===== config.mk =====
export PLATFORM = asap7
export DESIGN_NAME = sdram_port_arbiter
export DESIGN_NICKNAME = d
export VERILOG_FILES = /design/src/rtl/sdram_port_arbiter.sv
export SDC_FILE = /design/constraint.sdc
export NUM_CORES = 1
export LEC_CHECK = 0
export BUFFER_PORTS_ARGS = -buffer_cell BUFx2_ASAP7_75t_R
export CAP_MARGIN = 30
export CORE_MARGIN = 1
export CORE_UTILIZATION = 50
export CORNER = WC
export DETAILED_ROUTE_END_ITERATION = 8
export GPL_TIMING_DRIVEN = 0
export PLACE_DENSITY = 0.92
export SLEW_MARGIN = 25
export SYNTH_ARGS = -nofsm -noshare
export SYNTH_HDL_FRONTEND = slang
export SYNTH_SLANG_ARGS = --single-unit

===== constraint.sdc =====
# times in ps, capacitances in fF
create_clock -name sdram_clk -period 520 [get_ports sdram_clk]
set_clock_uncertainty 20 [all_clocks]
set_input_delay 52 -clock sdram_clk [delete_from_list [all_inputs] [get_ports sdram_clk]]
set_output_delay 52 -clock sdram_clk [all_outputs]
set_load 1 [all_outputs]

===== src/rtl/sdram_port_arbiter.sv =====
// Two-port (display read / frame-buffer write) arbiter in front of a single SDRAM controller port.
// Optional grant statistics are enabled by defining ARB_STATS_EN.
module sdram_port_arbiter #(
  parameter int ADDR_W     = 25,
  parameter int DATA_W     = 16,
  parameter int RD_LAT     = 2,
  parameter int STARVE_MAX = 8
) (
  input  logic              sdram_clk,
  input  logic              iRST_n,
  input  logic              done,
  input  logic              rd_req,
  input  logic [ADDR_W-1:0] rd_addr,
  output logic              rd_ack,
  output logic              rd_valid,
  output logic [DATA_W-1:0] rd_data,
  input  logic              wr_req,
  input  logic [ADDR_W-1:0] wr_addr,
  input  logic [DATA_W-1:0] wr_data,
  output logic              wr_ack,
  output logic              mem_read,
  output logic              mem_write,
  output logic [ADDR_W-1:0] mem_addr,
  output logic [DATA_W-1:0] mem_wdata,
  input  logic [DATA_W-1:0] mem_readdata,
  input  logic              mem_waitrequest,
  output logic [15:0]       rd_grant_cnt,
  output logic [15:0]       wr_grant_cnt
);

  typedef enum logic [1:0] {IDLE, RD_ISSUE, RD_WAIT, WR_ISSUE} state_t;

  localparam logic [2:0] LAT_INIT   = 3'(RD_LAT);
  localparam logic [7:0] STARVE_LIM = 8'(STARVE_MAX);

  state_t              state_q, state_d;
  logic [2:0]          lat_q, lat_d;
  logic [7:0]          streak_q, streak_d;
  logic [ADDR_W-1:0]   mem_addr_q, mem_addr_d;
  logic [DATA_W-1:0]   mem_wdata_q, mem_wdata_d;
  logic [DATA_W-1:0]   rd_data_q, rd_data_d;
  logic                rd_valid_q, rd_valid_d;

  always_comb begin
    state_d     = state_q;
    lat_d       = lat_q;
    mem_addr_d  = mem_addr_q;
    mem_wdata_d = mem_wdata_q;
    rd_data_d   = rd_data_q;
    rd_valid_d  = 1'b0;
    rd_ack      = 1'b0;
    wr_ack      = 1'b0;

    case (state_q)
      IDLE: begin
        if (done) begin
          if (wr_req && (!rd_req || (streak_q >= STARVE_LIM))) begin
            state_d     = WR_ISSUE;
            mem_addr_d  = wr_addr;
            mem_wdata_d = wr_data;
          end else if (rd_req) begin
            state_d    = RD_ISSUE;
            mem_addr_d = rd_addr;
          end
        end
      end
      RD_ISSUE: begin
        rd_ack = ~mem_waitrequest;
        if (rd_ack) begin
          state_d = RD_WAIT;
          lat_d   = LAT_INIT;
        end
      end
      RD_WAIT: begin
        // Counter value 1 marks the edge on which the controller's read word is valid.
        if (lat_q == 3'd1) begin
          rd_data_d  = mem_readdata;
          rd_valid_d = 1'b1;
          lat_d      = 3'd0;
          state_d    = IDLE;
        end else begin
          lat_d = lat_q - 3'd1;
        end
      end
      WR_ISSUE: begin
        wr_ack = ~mem_waitrequest;
        if (wr_ack) begin
          state_d = IDLE;
        end
      end
      default: state_d = IDLE;
    endcase

    // Consecutive reads granted while a write is pending; saturates.
    if (!wr_req || wr_ack) begin
      streak_d = 8'd0;
    end else if (rd_ack && (streak_q != 8'hFF)) begin
      streak_d = streak_q + 8'd1;
    end else begin
      streak_d = streak_q;
    end
  end

  always_ff @(posedge sdram_clk) begin
    if (!iRST_n) begin
      state_q     <= IDLE;
      lat_q       <= 3'd0;
      streak_q    <= 8'd0;
      mem_addr_q  <= '0;
      mem_wdata_q <= '0;
      rd_data_q   <= '0;
      rd_valid_q  <= 1'b0;
    end else begin
      state_q     <= state_d;
      lat_q       <= lat_d;
      streak_q    <= streak_d;
      mem_addr_q  <= mem_addr_d;
      mem_wdata_q <= mem_wdata_d;
      rd_data_q   <= rd_data_d;
      rd_valid_q  <= rd_valid_d;
    end
  end

  assign mem_read  = (state_q == RD_ISSUE);
  assign mem_write = (state_q == WR_ISSUE);
  assign mem_addr  = mem_addr_q;
  assign mem_wdata = mem_wdata_q;
  assign rd_data   = rd_data_q;
  assign rd_valid  = rd_valid_q;

`ifdef ARB_STATS_EN
  logic [15:0] rd_cnt_q, rd_cnt_d;
  logic [15:0] wr_cnt_q, wr_cnt_d;

  always_comb begin
    rd_cnt_d = rd_cnt_q + {15'd0, rd_ack};
    wr_cnt_d = wr_cnt_q + {15'd0, wr_ack};
  end

  always_ff @(posedge sdram_clk) begin
    if (!iRST_n) begin
      rd_cnt_q <= 16'd0;
      wr_cnt_q <= 16'd0;
    end else begin
      rd_cnt_q <= rd_cnt_d;
      wr_cnt_q <= wr_cnt_d;
    end
  end

  assign rd_grant_cnt = rd_cnt_q;
  assign wr_grant_cnt = wr_cnt_q;
`else
  assign rd_grant_cnt = 16'd0;
  assign wr_grant_cnt = 16'd0;
`endif

endmodule


* Word-level counts from Yosys, hierarchy flattened
Index checks and enable logic that the tools add are counted. Widths: inputs -> output; s select.
Cells by class: bitwise gates (word level) 2, eq/ne operators 10, add/subtract/negate cells 2, reduce and logical (&&, ||, !) cells 16, $lt $le $gt $ge 1, muxes and demuxes 15
Operator list (number):
- $mux 25 | 2
- $mux 2 | 6
- $add 8x1->8 const B | 1
- $ge 8x4->1 const B | 1
- $ne 2x2->1 const B | 4
- $ne 8x8->1 const B | 1
- $pmux 2 s4 | 1
- $mux 3 | 2
- $pmux 3 s2 | 1
- $reduce_and 2->1 | 3
- $reduce_and 3->1 | 2
- $reduce_and 5->1 | 1
- $eq 2x2->1 const B | 2
- $reduce_bool 2->1 | 2
- $eq 3x1->1 const B | 1
- $mux 1 | 3
- $ne 3x3->1 const B | 1
- $sub 3x1->3 const B | 1
- $eq 2x1->1 const B | 1
- $logic_and 1x1->1 | 2
- $logic_not 1->1 | 2
- $logic_not 2->1 | 1
- $logic_or 1x1->1 | 2
- $not 1->1 | 2
- $reduce_or 2->1 | 1
Storage, ports and cells: bits in registers 71, output and inout bits 94, word-level logic and storage cells 53, input port bits 88

* Longest topological paths before layout
Gate-level depths: netlist of the first run.
depth in word-level cells 6, gate-level depth with buffers 7, mapped depth without buffers 5

* Worst setup path after synthesis of the first run
No wires, ideal clock.
path type reg-to-reg, start point reg streak_q[4], end point reg mem_wdata_q[13] (netlist: mem_wdata[13]), setup time 7.9 ps, path slack 130.0 ps, data arrival time 362.1 ps, data required time 492.1 ps, stages on the path, launching flop included 7, period minus slack after synthesis 390.0 ps, path buffers 2, cells stage by stage DFFHQNx1 > AND4x2 > AO211x2 > BUFx8 > NAND2x1 > OA211x2 > BUFx6f
On the way: longest elaborated chain between the ends 4
RTL lines:
- start, declared | RTL line 38 | logic [7:0] streak_q, streak_d;
- start signal, assigned | RTL line 116 | streak_q <= streak_d;
- $ge 8x4->1 | RTL line 57 | if (wr_req && (!rd_req || (streak_q >= STARVE_LIM))) begin
- $logic_or 1x1->1 | RTL line 57
- $logic_and 1x1->1 | RTL line 57
- $reduce_and 3->1 (no line)
- end signal, assigned | RTL line 118 | mem_wdata_q <= mem_wdata_d;
- end, declared | RTL line 40 | logic [DATA_W-1:0] mem_wdata_q, mem_wdata_d;
Every way passes these cells. A chain may end at the register's enable or synchronous reset.

* Worst setup path after layout of the first run
start point reg streak_q[4], end point reg mem_addr_q[10] (netlist: mem_addr[10])
On the way: longest elaborated chain between the ends 5, elaborated cells on any way between the ends 6, classes of those cells order compare (1); mux (1); reduce/logical (4)
RTL lines:
- $ge 8x4->1 (*) | RTL line 57
- $logic_or 1x1->1 (*) | RTL line 57
- $logic_and 1x1->1 (*) | RTL line 57
- $reduce_bool 2->1 (no line)
- $reduce_and 3->1 (no line)
- end signal, assigned | RTL line 117 | mem_addr_q <= mem_addr_d;
- end, declared | RTL line 39 | logic [ADDR_W-1:0] mem_addr_q, mem_addr_d;
Every way passes the cells marked *; elsewhere a longest branch is shown, timed or not.

==> results of run 1 <==
[logic make-up (layout without fill, tap and decap cells)]
group | count (synthesis) | in the layout | synth area share (%)
other | 1 | 32 | 0.0809
XOR/XNOR | 1 | 1 | 0.296
buffers and inverters | 165 | 416 | 20.5
AO/OA/AOI/OAI | 54 | 54 | 11.5
flip-flops | 71 | 71 | 38.3
AND/OR/NAND/NOR | 175 | 175 | 29.3
[flip-flops by register name (all words and copies together), names as in the netlist]
register / count
mem_addr: 25
state_q: 2
rd_data: 16
rd_valid: 1
streak_q: 8
lat_q: 3
mem_wdata: 16
[through the flow]
| stage | total power, W | instance area, µm² |
|---|---|---|
| after global placement | 0.000220 | 68.5 |
| after detailed placement | 0.000221 | 68.5 |
| after global routing | 0.000340 | 76.9 |
| after floorplan | 0.000198 | 55.4 |
| final | 0.000330 | 76.9 |
| after CTS | 0.000329 | 76.4 |
[worst max-delay path, cell delays in order, from the launching register on]
cell      delay [ps]
DFFHQNx1         118
AND4x2            74
AO21x1            63
BUFx3             56
OR3x1             33
AND4x1            44
BUFx2             29
[per-layer routing]
metal / global-route usage (%) / vias up / wire length, µm
M1: - / 1984 / -
M2: 20.0 / 2407 / 442
M3: 22.0 / 348 / 663
M4: 5.89 / 100 / 177
M5: 4.98 / 0 / 96
M6: 0 / 0 / 0
M7: 0 / - / 0
[area by class of cell]
class	count	area, µm²
Inverter	71	3.15
Tap cell	76	2.22
Clock inverter	2	0.146
Sequential cell	71	20.7
Tie cell	32	1.40
Buffer	94	7.93
Multi-Input combinational cell	230	22.3
Clock buffer	14	1.97
Fill cell	501	29.5
Timing Repair Buffer	235	17.1
[worst max path at each step]
stage	start	endpoint	slack (ps)	cells past startpoint
after floorplan	streak_q[4]	mem_wdata[13]	130	6
after global placement	streak_q[4]	mem_addr[12]	110	5
after detailed placement	streak_q[4]	mem_addr[16]	105	5
after CTS	streak_q[4]	mem_addr[13]	69	6
after global routing	streak_q[6]	mem_addr[10]	48	6
final	streak_q[4]	mem_addr[10]	61	6
[synthesized netlist by cell type (all sizes together)]
library cell  number
XOR2               1
AO21               5
DFFHQN            71
AND4              27
OR4                5
AND3               8
AOI21              6
NOR2               6
OR2                1
OR3               62
BUF               94
AO211              1
OA21               3
TIELO              1
OA211             34
OAI21              5
INV               71
NAND3              1
NAND2             63
AND2               2
[timing repair]
item,CTS,global route
gates resized for setup,0,0
hold endpoints to repair,56,7
hold buffers,79,7
[layout by cell type (no fill, tap or decap), drive strengths merged]
cell and instances:
BUF 343, INV 73, DFFHQN 71, NAND2 63, OR3 62, OA211 34
TIELO 32, AND4 27, AND3 8, NOR2 6, AOI21 6, OR4 5
OAI21 5, AO21 5, OA21 3, AND2 2, NAND3 1, AO211 1
XOR2 1, OR2 1
[power groups by stage]
stage	Sequential, W	Clock [W]	Combinational (W)
floorplan	0.000150	0	0.0000484
global placement	0.000150	0	0.0000693
detailed placement	0.000151	0	0.0000703
CTS	0.000145	0.000104	0.0000807
global route	0.000146	0.000108	0.0000861
finish	0.000145	0.000103	0.0000823
==> impl_metrics.tcl, run 1 <==
set metrics [dict create \
    period_minus_slack_ps 459 \
    wl_per_cell_um 1.67 \
    synth_area_leaders "DFFHQNx1 38%, NAND2x1 10%, OR3x1 10%, BUFx2 8.6%, OA211x2 7.3%" \
    first_iter_violations 70 \
    power_switching_w 0.0000871 \
    hold_slack_ps 15.5 \
    start_util_pct 50.8 \
    combPwrFrac_pct 24.9 \
    drive_gt1_share_pct 52.1 \
    portBuffers 149 \
    gp_congestion 0.536 \
    p_int_w 0.000242 \
    hold_path.class "input pin to flop" \
    routed_wl_um 1380 \
    clock_sinks 71 \
    stdcell_count 825 \
    final_nets 832 \
    p_sw_share_pct 26.4 \
    min_delay_path_depth 3 \
    core_area_um2 106 \
    synth_seq_cells 71 \
    r2r_cells 6 \
    synth_largest_area_cell "DFFHQNx1" \
    grt_pass1_wl_um 2140 \
    max_cap_violations 0 \
    final-setup-viol-count 0 \
    drt_pass1_iterations 3 \
    endpoint_kind "flop" \
    fin_util_pct 72.3 \
    netlist_instances 467 \
    grt_use_total_pct 10.7 \
    max_freq_mhz 2180 \
    grt_max_degree 13 \
    std_cell_rows 38 \
    finalHoldViolCount 0 \
    finalCritPeriodShare_pct 88.3 \
    die_y_um 12.4 \
    clockBufferDepth 2 \
    grt_pass1_vias 4896 \
    dp_cells 723 \
    ys.warnings.count 1 \
    synth.cell_area_um2 54.1 \
    gr-total-overflow 0 \
    cp_max_fo 10 \
    die_x_um 12.4 \
    power_density_nw_per_um2 4300 \
    r2r_end "mem_addr[10]" \
    dp_slack_ps 105 \
    worst_pin_slew_ps 92.4 \
    hold_start "iRST_n" \
    timing.rr.start "streak_q[4]" \
    clk_pin_slew_worst_paths_ps 59 \
    seq_area_frac_synth_pct 38.3 \
    power_frac_seq_pct 43.9 \
    critical_path_class "flop to flop" \
    ff2ff_setup_slack_ps 61 \
    cts_tree "built" \
    ioPinCount 182 \
    peakVddDrop_v 0.00221 \
    required_ps 578 \
    via_per_inst 5.87 \
    slew_headroom_pct 71.1 \
    p_leak_nw 1090 \
    drc 0 \
    critPathLaunchType "flop" \
    diodes 0 \
    clkPwrFrac_pct 31.2 \
    syn_avg_cell_area_um2 0.116 \
    dp_hpwl_um 987 \
    slew_viol_final 0 \
    arrival_ps 517 \
    ant_nets 0 \
    ys_types 27 \
    fin_setup_tns_ps 0 \
    htree_levels 3 \
    cts_root_buf "BUFx2" \
    status "completed" \
    setup_ws_ps 60.6 \
    dieArea_um2 154 \
    cts_inserted_buffers 9 \
    synth_top_cell_area_share_pct 38.3 \
    grt_setup_unrepaired "false" \
    cts_setup_buffers 0 \
    insertion_delay_ps 98 \
    vias 4839 \
    min_to "streak_q[2]" \
    area_delta_synth_final_pct 42.2 \
]
No activity file was read; power rests on OpenSTA's default activity.
==> inputs of run 2 (changes only) <==
--- a/config.mk
+++ b/config.mk
@@ -5,7 +5,7 @@
 export SDC_FILE = /design/constraint.sdc
 export NUM_CORES = 1
 export LEC_CHECK = 0
-export BUFFER_PORTS_ARGS = -buffer_cell BUFx2_ASAP7_75t_R
+export BUFFER_PORTS_ARGS = -buffer_cell BUFx4_ASAP7_75t_R
 export CAP_MARGIN = 30
 export CORE_MARGIN = 1
 export CORE_UTILIZATION = 50
==> impl_metrics.tcl, run 2 (synthesis results as in run 1) <==
set metrics [dict create \
    critical-path-top-delay-family "simple AND/OR/NAND/NOR gates" \
    routed_wl_um 1350 \
    slew_headroom_pct 71.6 \
    ant_nets 0 \
    r2r_cells 6 \
    area_delta_synth_final_pct 45.6 \
    clkPwrFrac_pct 29.5 \
    worst_pin_slew_ps 90.7 \
    r2r_end "mem_addr[11]" \
    grt_pass1_vias 4463 \
    grt_setup_unrepaired "false" \
    drive_gt1_share_pct 49.9 \
    timing.rr.start "streak_q[4]" \
    fill_cells 494 \
    hold_path.class "input pin to flop" \
    p_leak_nw 1220 \
    first_iter_violations 89 \
    cp_max_fo 10 \
    critPathLaunchType "flop" \
    critical_path_class "flop to flop" \
    crit_slowest_cell "DFFHQNx1" \
    path_buf_inv 2 \
    cts_setup_buffers 0 \
    status "completed" \
    power_density_nw_per_um2 4210 \
    crit_path_cell_trace "AND4x2, AO21x1, BUFx3, OR3x1, AND4x1, BUFx2" \
    finalHoldViolCount 0 \
    dp_hpwl_um 998 \
    ff2ff_setup_slack_ps 60 \
    cp.depth 6 \
    wl_per_cell_um 1.70 \
    drc 0 \
    peakVddDrop_v 0.00276 \
    required_ps 576 \
    die_y_um 12.4 \
    grt_use_total_pct 9.88 \
    setup_ws_ps 60.1 \
    min_delay_path_depth 3 \
    diodes 0 \
    finalCritPeriodShare_pct 88.4 \
    grt_pass1_wl_um 1980 \
    clockBufferDepth 2 \
    endpoint_kind "flop" \
    drt_pass1_iterations 4 \
    final_area_um2 78.8 \
    dieArea_um2 154 \
    p_sw_share_pct 25.9 \
    layout_commonest_cell "BUFx4" \
    layout_common_cells "149 x BUFx4, 127 x BUFx2, 71 x DFFHQNx1, 70 x INVx1, 63 x NAND2x1" \
    std_cell_rows 38 \
    grt_max_degree 13 \
    portBuffers 149 \
    place_area_um2 72.9 \
    period_minus_slack_ps 460 \
    hold_start "rd_addr[10]" \
    final-setup-viol-count 0 \
    power_frac_seq_pct 43.8 \
    max_cap_violations 0 \
    hold_slack_ps 7.36 \
    core_area_um2 106 \
    clock_sinks 71 \
    ioPinCount 182 \
    cts_root_buf "BUFx2" \
    min_to "mem_addr[10]" \
    cts_inserted_buffers 9 \
    vias 4728 \
    start_util_pct 50.8 \
    p_int_w 0.000245 \
    insertion_delay_ps 97 \
    cts_tree "built" \
    via_per_inst 5.97 \
    power_switching_w 0.0000858 \
    worst_path_largest_cell_delay_ps 118 \
    arrival_ps 516 \
    final_nets 800 \
    fin_setup_tns_ps 0 \
    max_freq_mhz 2170 \
    combPwrFrac_pct 26.7 \
    dp_slack_ps 102 \
    htree_levels 3 \
    slew_viol_final 0 \
    clk_pin_slew_worst_paths_ps 56 \
    largest_reg_flops 25 \
    die_x_um 12.4 \
    gr-total-overflow 0 \
    gp_congestion 0.533 \
]
[run 2: changes by cell type in the layout (fill, tap and decap cells not counted)]
| cell | change |
|---|---|
| BUFx2 | -181 |
| BUFx4 | +149 |
| BUFx4f | -2 |
| INVx3 | +1 |
[run 2: repair_timing]
action / 4_1_cts / 5_1_grt
endpoints found under the setup margin: 0 / 0
hold endpoints to repair: 1 / 32
gates resized for setup: 0 / 0
hold buffers: 1 / 53
[run 2: layout make-up]
class / count / area [µm²] / area share, %
sequential: 71 / 20.7 / 26.3
timing repair buffer: 203 / 19.1 / 24.3
multi-input combinational: 230 / 22.3 / 28.3
clock inverter: 3 / 0.219 / 0.278
buffer: 94 / 7.93 / 10.1
clock buffer: 12 / 1.74 / 2.20
inverter: 71 / 3.15 / 4.00
tap: 76 / 2.22 / 2.81
tie: 32 / 1.40 / 1.78
[run 2: power groups by stage]
stage / Combinational (W) / Sequential [W] / Clock, W
floorplan: 0.0000484 / 0.000150 / 0
global placement: 0.0000792 / 0.000150 / 0
detailed placement: 0.0000801 / 0.000151 / 0
CTS: 0.0000805 / 0.000145 / 0.0000981
global route: 0.0000926 / 0.000146 / 0.000102
finish: 0.0000886 / 0.000145 / 0.0000978
[run 2: worst min-delay path: cells and delay by family]
kind / cells / cell delay [ps]
AND/OR/NAND/NOR: 2 / 66
buffers and inverters: 1 / 34
[run 2: routing by layer]
metal / up-vias / track usage, % / wire [µm]
M3: 365 / 18.4 / 627
M1: 1919 / - / -
M6: 0 / 0 / 0
M2: 2334 / 19.6 / 434
M5: 0 / 5.58 / 107
M4: 110 / 5.58 / 178
M7: - / 0 / 0
[run 2: worst max-delay path by stage]
| stage | end | start | slack (ps) |
|---|---|---|---|
| 4_1_cts | rd_ack | state_q[1] | 84 |
| 3_5_place_dp | mem_addr[8] | streak_q[4] | 102 |
| 3_3_place_gp | mem_addr[12] | streak_q[4] | 109 |
| 5_1_grt | mem_addr[11] | streak_q[4] | 48 |
| 2_1_floorplan | mem_wdata[13] | streak_q[4] | 130 |
| 6_report | mem_addr[11] | streak_q[4] | 60 |
[run 2: metrics by stage]
step	power, W	util [%]	instances
after floorplan	0.000198	-	498
after global placement	0.000230	68.5	723
after detailed placement	0.000231	68.5	723
after CTS	0.000324	70.4	739
after global routing	0.000341	74.0	792
final	0.000332	74.0	792
==> inputs of run 3 (changes only) <==
--- a/config.mk
+++ b/config.mk
@@ -12,6 +12,7 @@
 export CORNER = WC
 export DETAILED_ROUTE_END_ITERATION = 8
 export GPL_TIMING_DRIVEN = 0
+export MAX_ROUTING_LAYER = M5
 export PLACE_DENSITY = 0.92
 export SLEW_MARGIN = 25
 export SYNTH_ARGS = -nofsm -noshare
==> impl_metrics.tcl, run 3 (synthesis results as in run 1) <==
set metrics [dict create \
    grt_max_degree 13 \
    hold_path.class "input pin to flop" \
    ioPinCount 182 \
    layout_common_cells "149 x BUFx4, 127 x BUFx2, 71 x DFFHQNx1, 70 x INVx1, 63 x NAND2x1" \
    cts_root_buf "BUFx2" \
    drt_pass1_iterations 3 \
    power_switching_w 0.0000859 \
    layout_commonest_cell "BUFx4" \
    peakVddDrop_v 0.00275 \
    dp_hpwl_um 998 \
    grt_setup_unrepaired "false" \
    slew_headroom_pct 72.1 \
    gr-total-overflow 0 \
    combPwrFrac_pct 26.7 \
    std_cell_rows 38 \
    htree_levels 3 \
    worst_pin_slew_ps 89.2 \
    first_iter_violations 63 \
    seq_area_um2 20.7 \
    power_density_nw_per_um2 4210 \
    post_cts_resized 0 \
    vias 4702 \
    max_cap_violations 0 \
    gp_congestion 0.584 \
    diodes 0 \
    slew_viol_final 0 \
    dr_wl_m3_um 623 \
    multi_input_area_um2 22.3 \
    hold_slack_ps 7.55 \
    cp_max_fo 10 \
    routed.top_layer "M5" \
    portBuffers 149 \
    die_x_um 12.4 \
    fin_setup_tns_ps 0 \
    final_nets 800 \
    final-setup-viol-count 0 \
    clk_pin_slew_worst_paths_ps 57 \
    insertion_delay_ps 98 \
    ff2ff_setup_slack_ps 58 \
    required_ps 576 \
    arrival_ps 518 \
    p_sw_share_pct 25.9 \
    cts_inserted_buffers 9 \
    cts_setup_buffers 0 \
    critical_path_class "flop to flop" \
    max_freq_mhz 2160 \
    clkPwrFrac_pct 29.5 \
    die_y_um 12.4 \
    min_delay_path_depth 3 \
    clock_sinks 71 \
    area_delta_synth_final_pct 45.6 \
    via_per_inst 5.94 \
    wl_m2_um 455 \
    clockBufferDepth 2 \
    period_minus_slack_ps 462 \
    finalHoldViolCount 0 \
    wl_per_cell_um 1.70 \
    fill_cells 494 \
    r2r_cells 6 \
    drc 0 \
    grt_use_total_pct 12.9 \
    grt_pass1_vias 4465 \
    largest_reg_flops 25 \
    start_util_pct 50.8 \
    core_area_um2 106 \
    finalCritPeriodShare_pct 88.8 \
    endpoint_kind "flop" \
    drive_gt1_share_pct 49.9 \
    status "completed" \
    p_leak_nw 1220 \
    critPathLaunchType "flop" \
    p_int_w 0.000245 \
    cts_tree "built" \
    grt_pass1_wl_um 1980 \
    power_frac_seq_pct 43.8 \
    routed_wl_um 1350 \
    wl_m4_um 162 \
    ant_nets 0 \
    dieArea_um2 154 \
]
run 3: cell counts in the layout (fill, tap and decap cells not counted):
Identical to the previous run, type by type.
run 3: repair_timing:
item | 4_1_cts | 5_1_grt
hold buffers | 1 | 53
hold endpoints to repair | 1 | 32
setup endpoints to repair | 0 | 0
run 3: worst paths after layout:
check	endpoint	startpoint
setup / recovery	mem_addr[11]	streak_q[4]
hold / removal	mem_addr[10]	rd_addr[10]
setup reg to reg	mem_addr[11]	streak_q[4]
hold reg to reg	streak_q[7]	streak_q[7]
run 3: critical path, cell delays in order, from the launching register on:
cell	delay, ps
DFFHQNx1	118
AND4x2	74
AO21x1	62
BUFx3	57
OR3x1	35
AND4x1	45
BUFx2	29
run 3: area by class of cell:
type                            instances  area share, %
Sequential cell                        71           26.3
Clock buffer                           12           2.20
Timing Repair Buffer                  203           24.3
Multi-Input combinational cell        230           28.3
Buffer                                 94           10.1
Tie cell                               32           1.78
Tap cell                               76           2.81
Clock inverter                          3          0.278
Inverter                               71           4.00
run 3: per-layer routing:
| layer | vias to the layer above | GRT usage [%] |
|---|---|---|
| M1 | 1919 | - |
| M3 | 341 | 18.3 |
| M5 | 0 | 5.69 |
| M4 | 106 | 5.00 |
| M7 | - | - |
| M6 | 0 | - |
| M2 | 2336 | 20.1 |
run 3: stage by stage:
step / area (µm²) / instances / utilization, % / setup WS [ps] / total power, W
2_1_floorplan: 55.4 / 498 / - / 130 / 0.000198
5_1_grt: 78.8 / 792 / 74.0 / 47.6 / 0.000340
4_1_cts: 74.9 / 739 / 70.4 / 83.7 / 0.000324
3_3_place_gp: 72.9 / 723 / 68.5 / 109 / 0.000230
3_5_place_dp: 72.9 / 723 / 68.5 / 102 / 0.000231
6_report: 78.8 / 792 / 74.0 / 58.0 / 0.000332
run 3: power groups by stage:
stage	Sequential (W)	Clock, W	Combinational, W
floorplan	0.000150	0	0.0000484
global placement	0.000150	0	0.0000792
detailed placement	0.000151	0	0.0000801
CTS	0.000145	0.0000981	0.0000805
global route	0.000146	0.000102	0.0000926
finish	0.000145	0.0000979	0.0000886
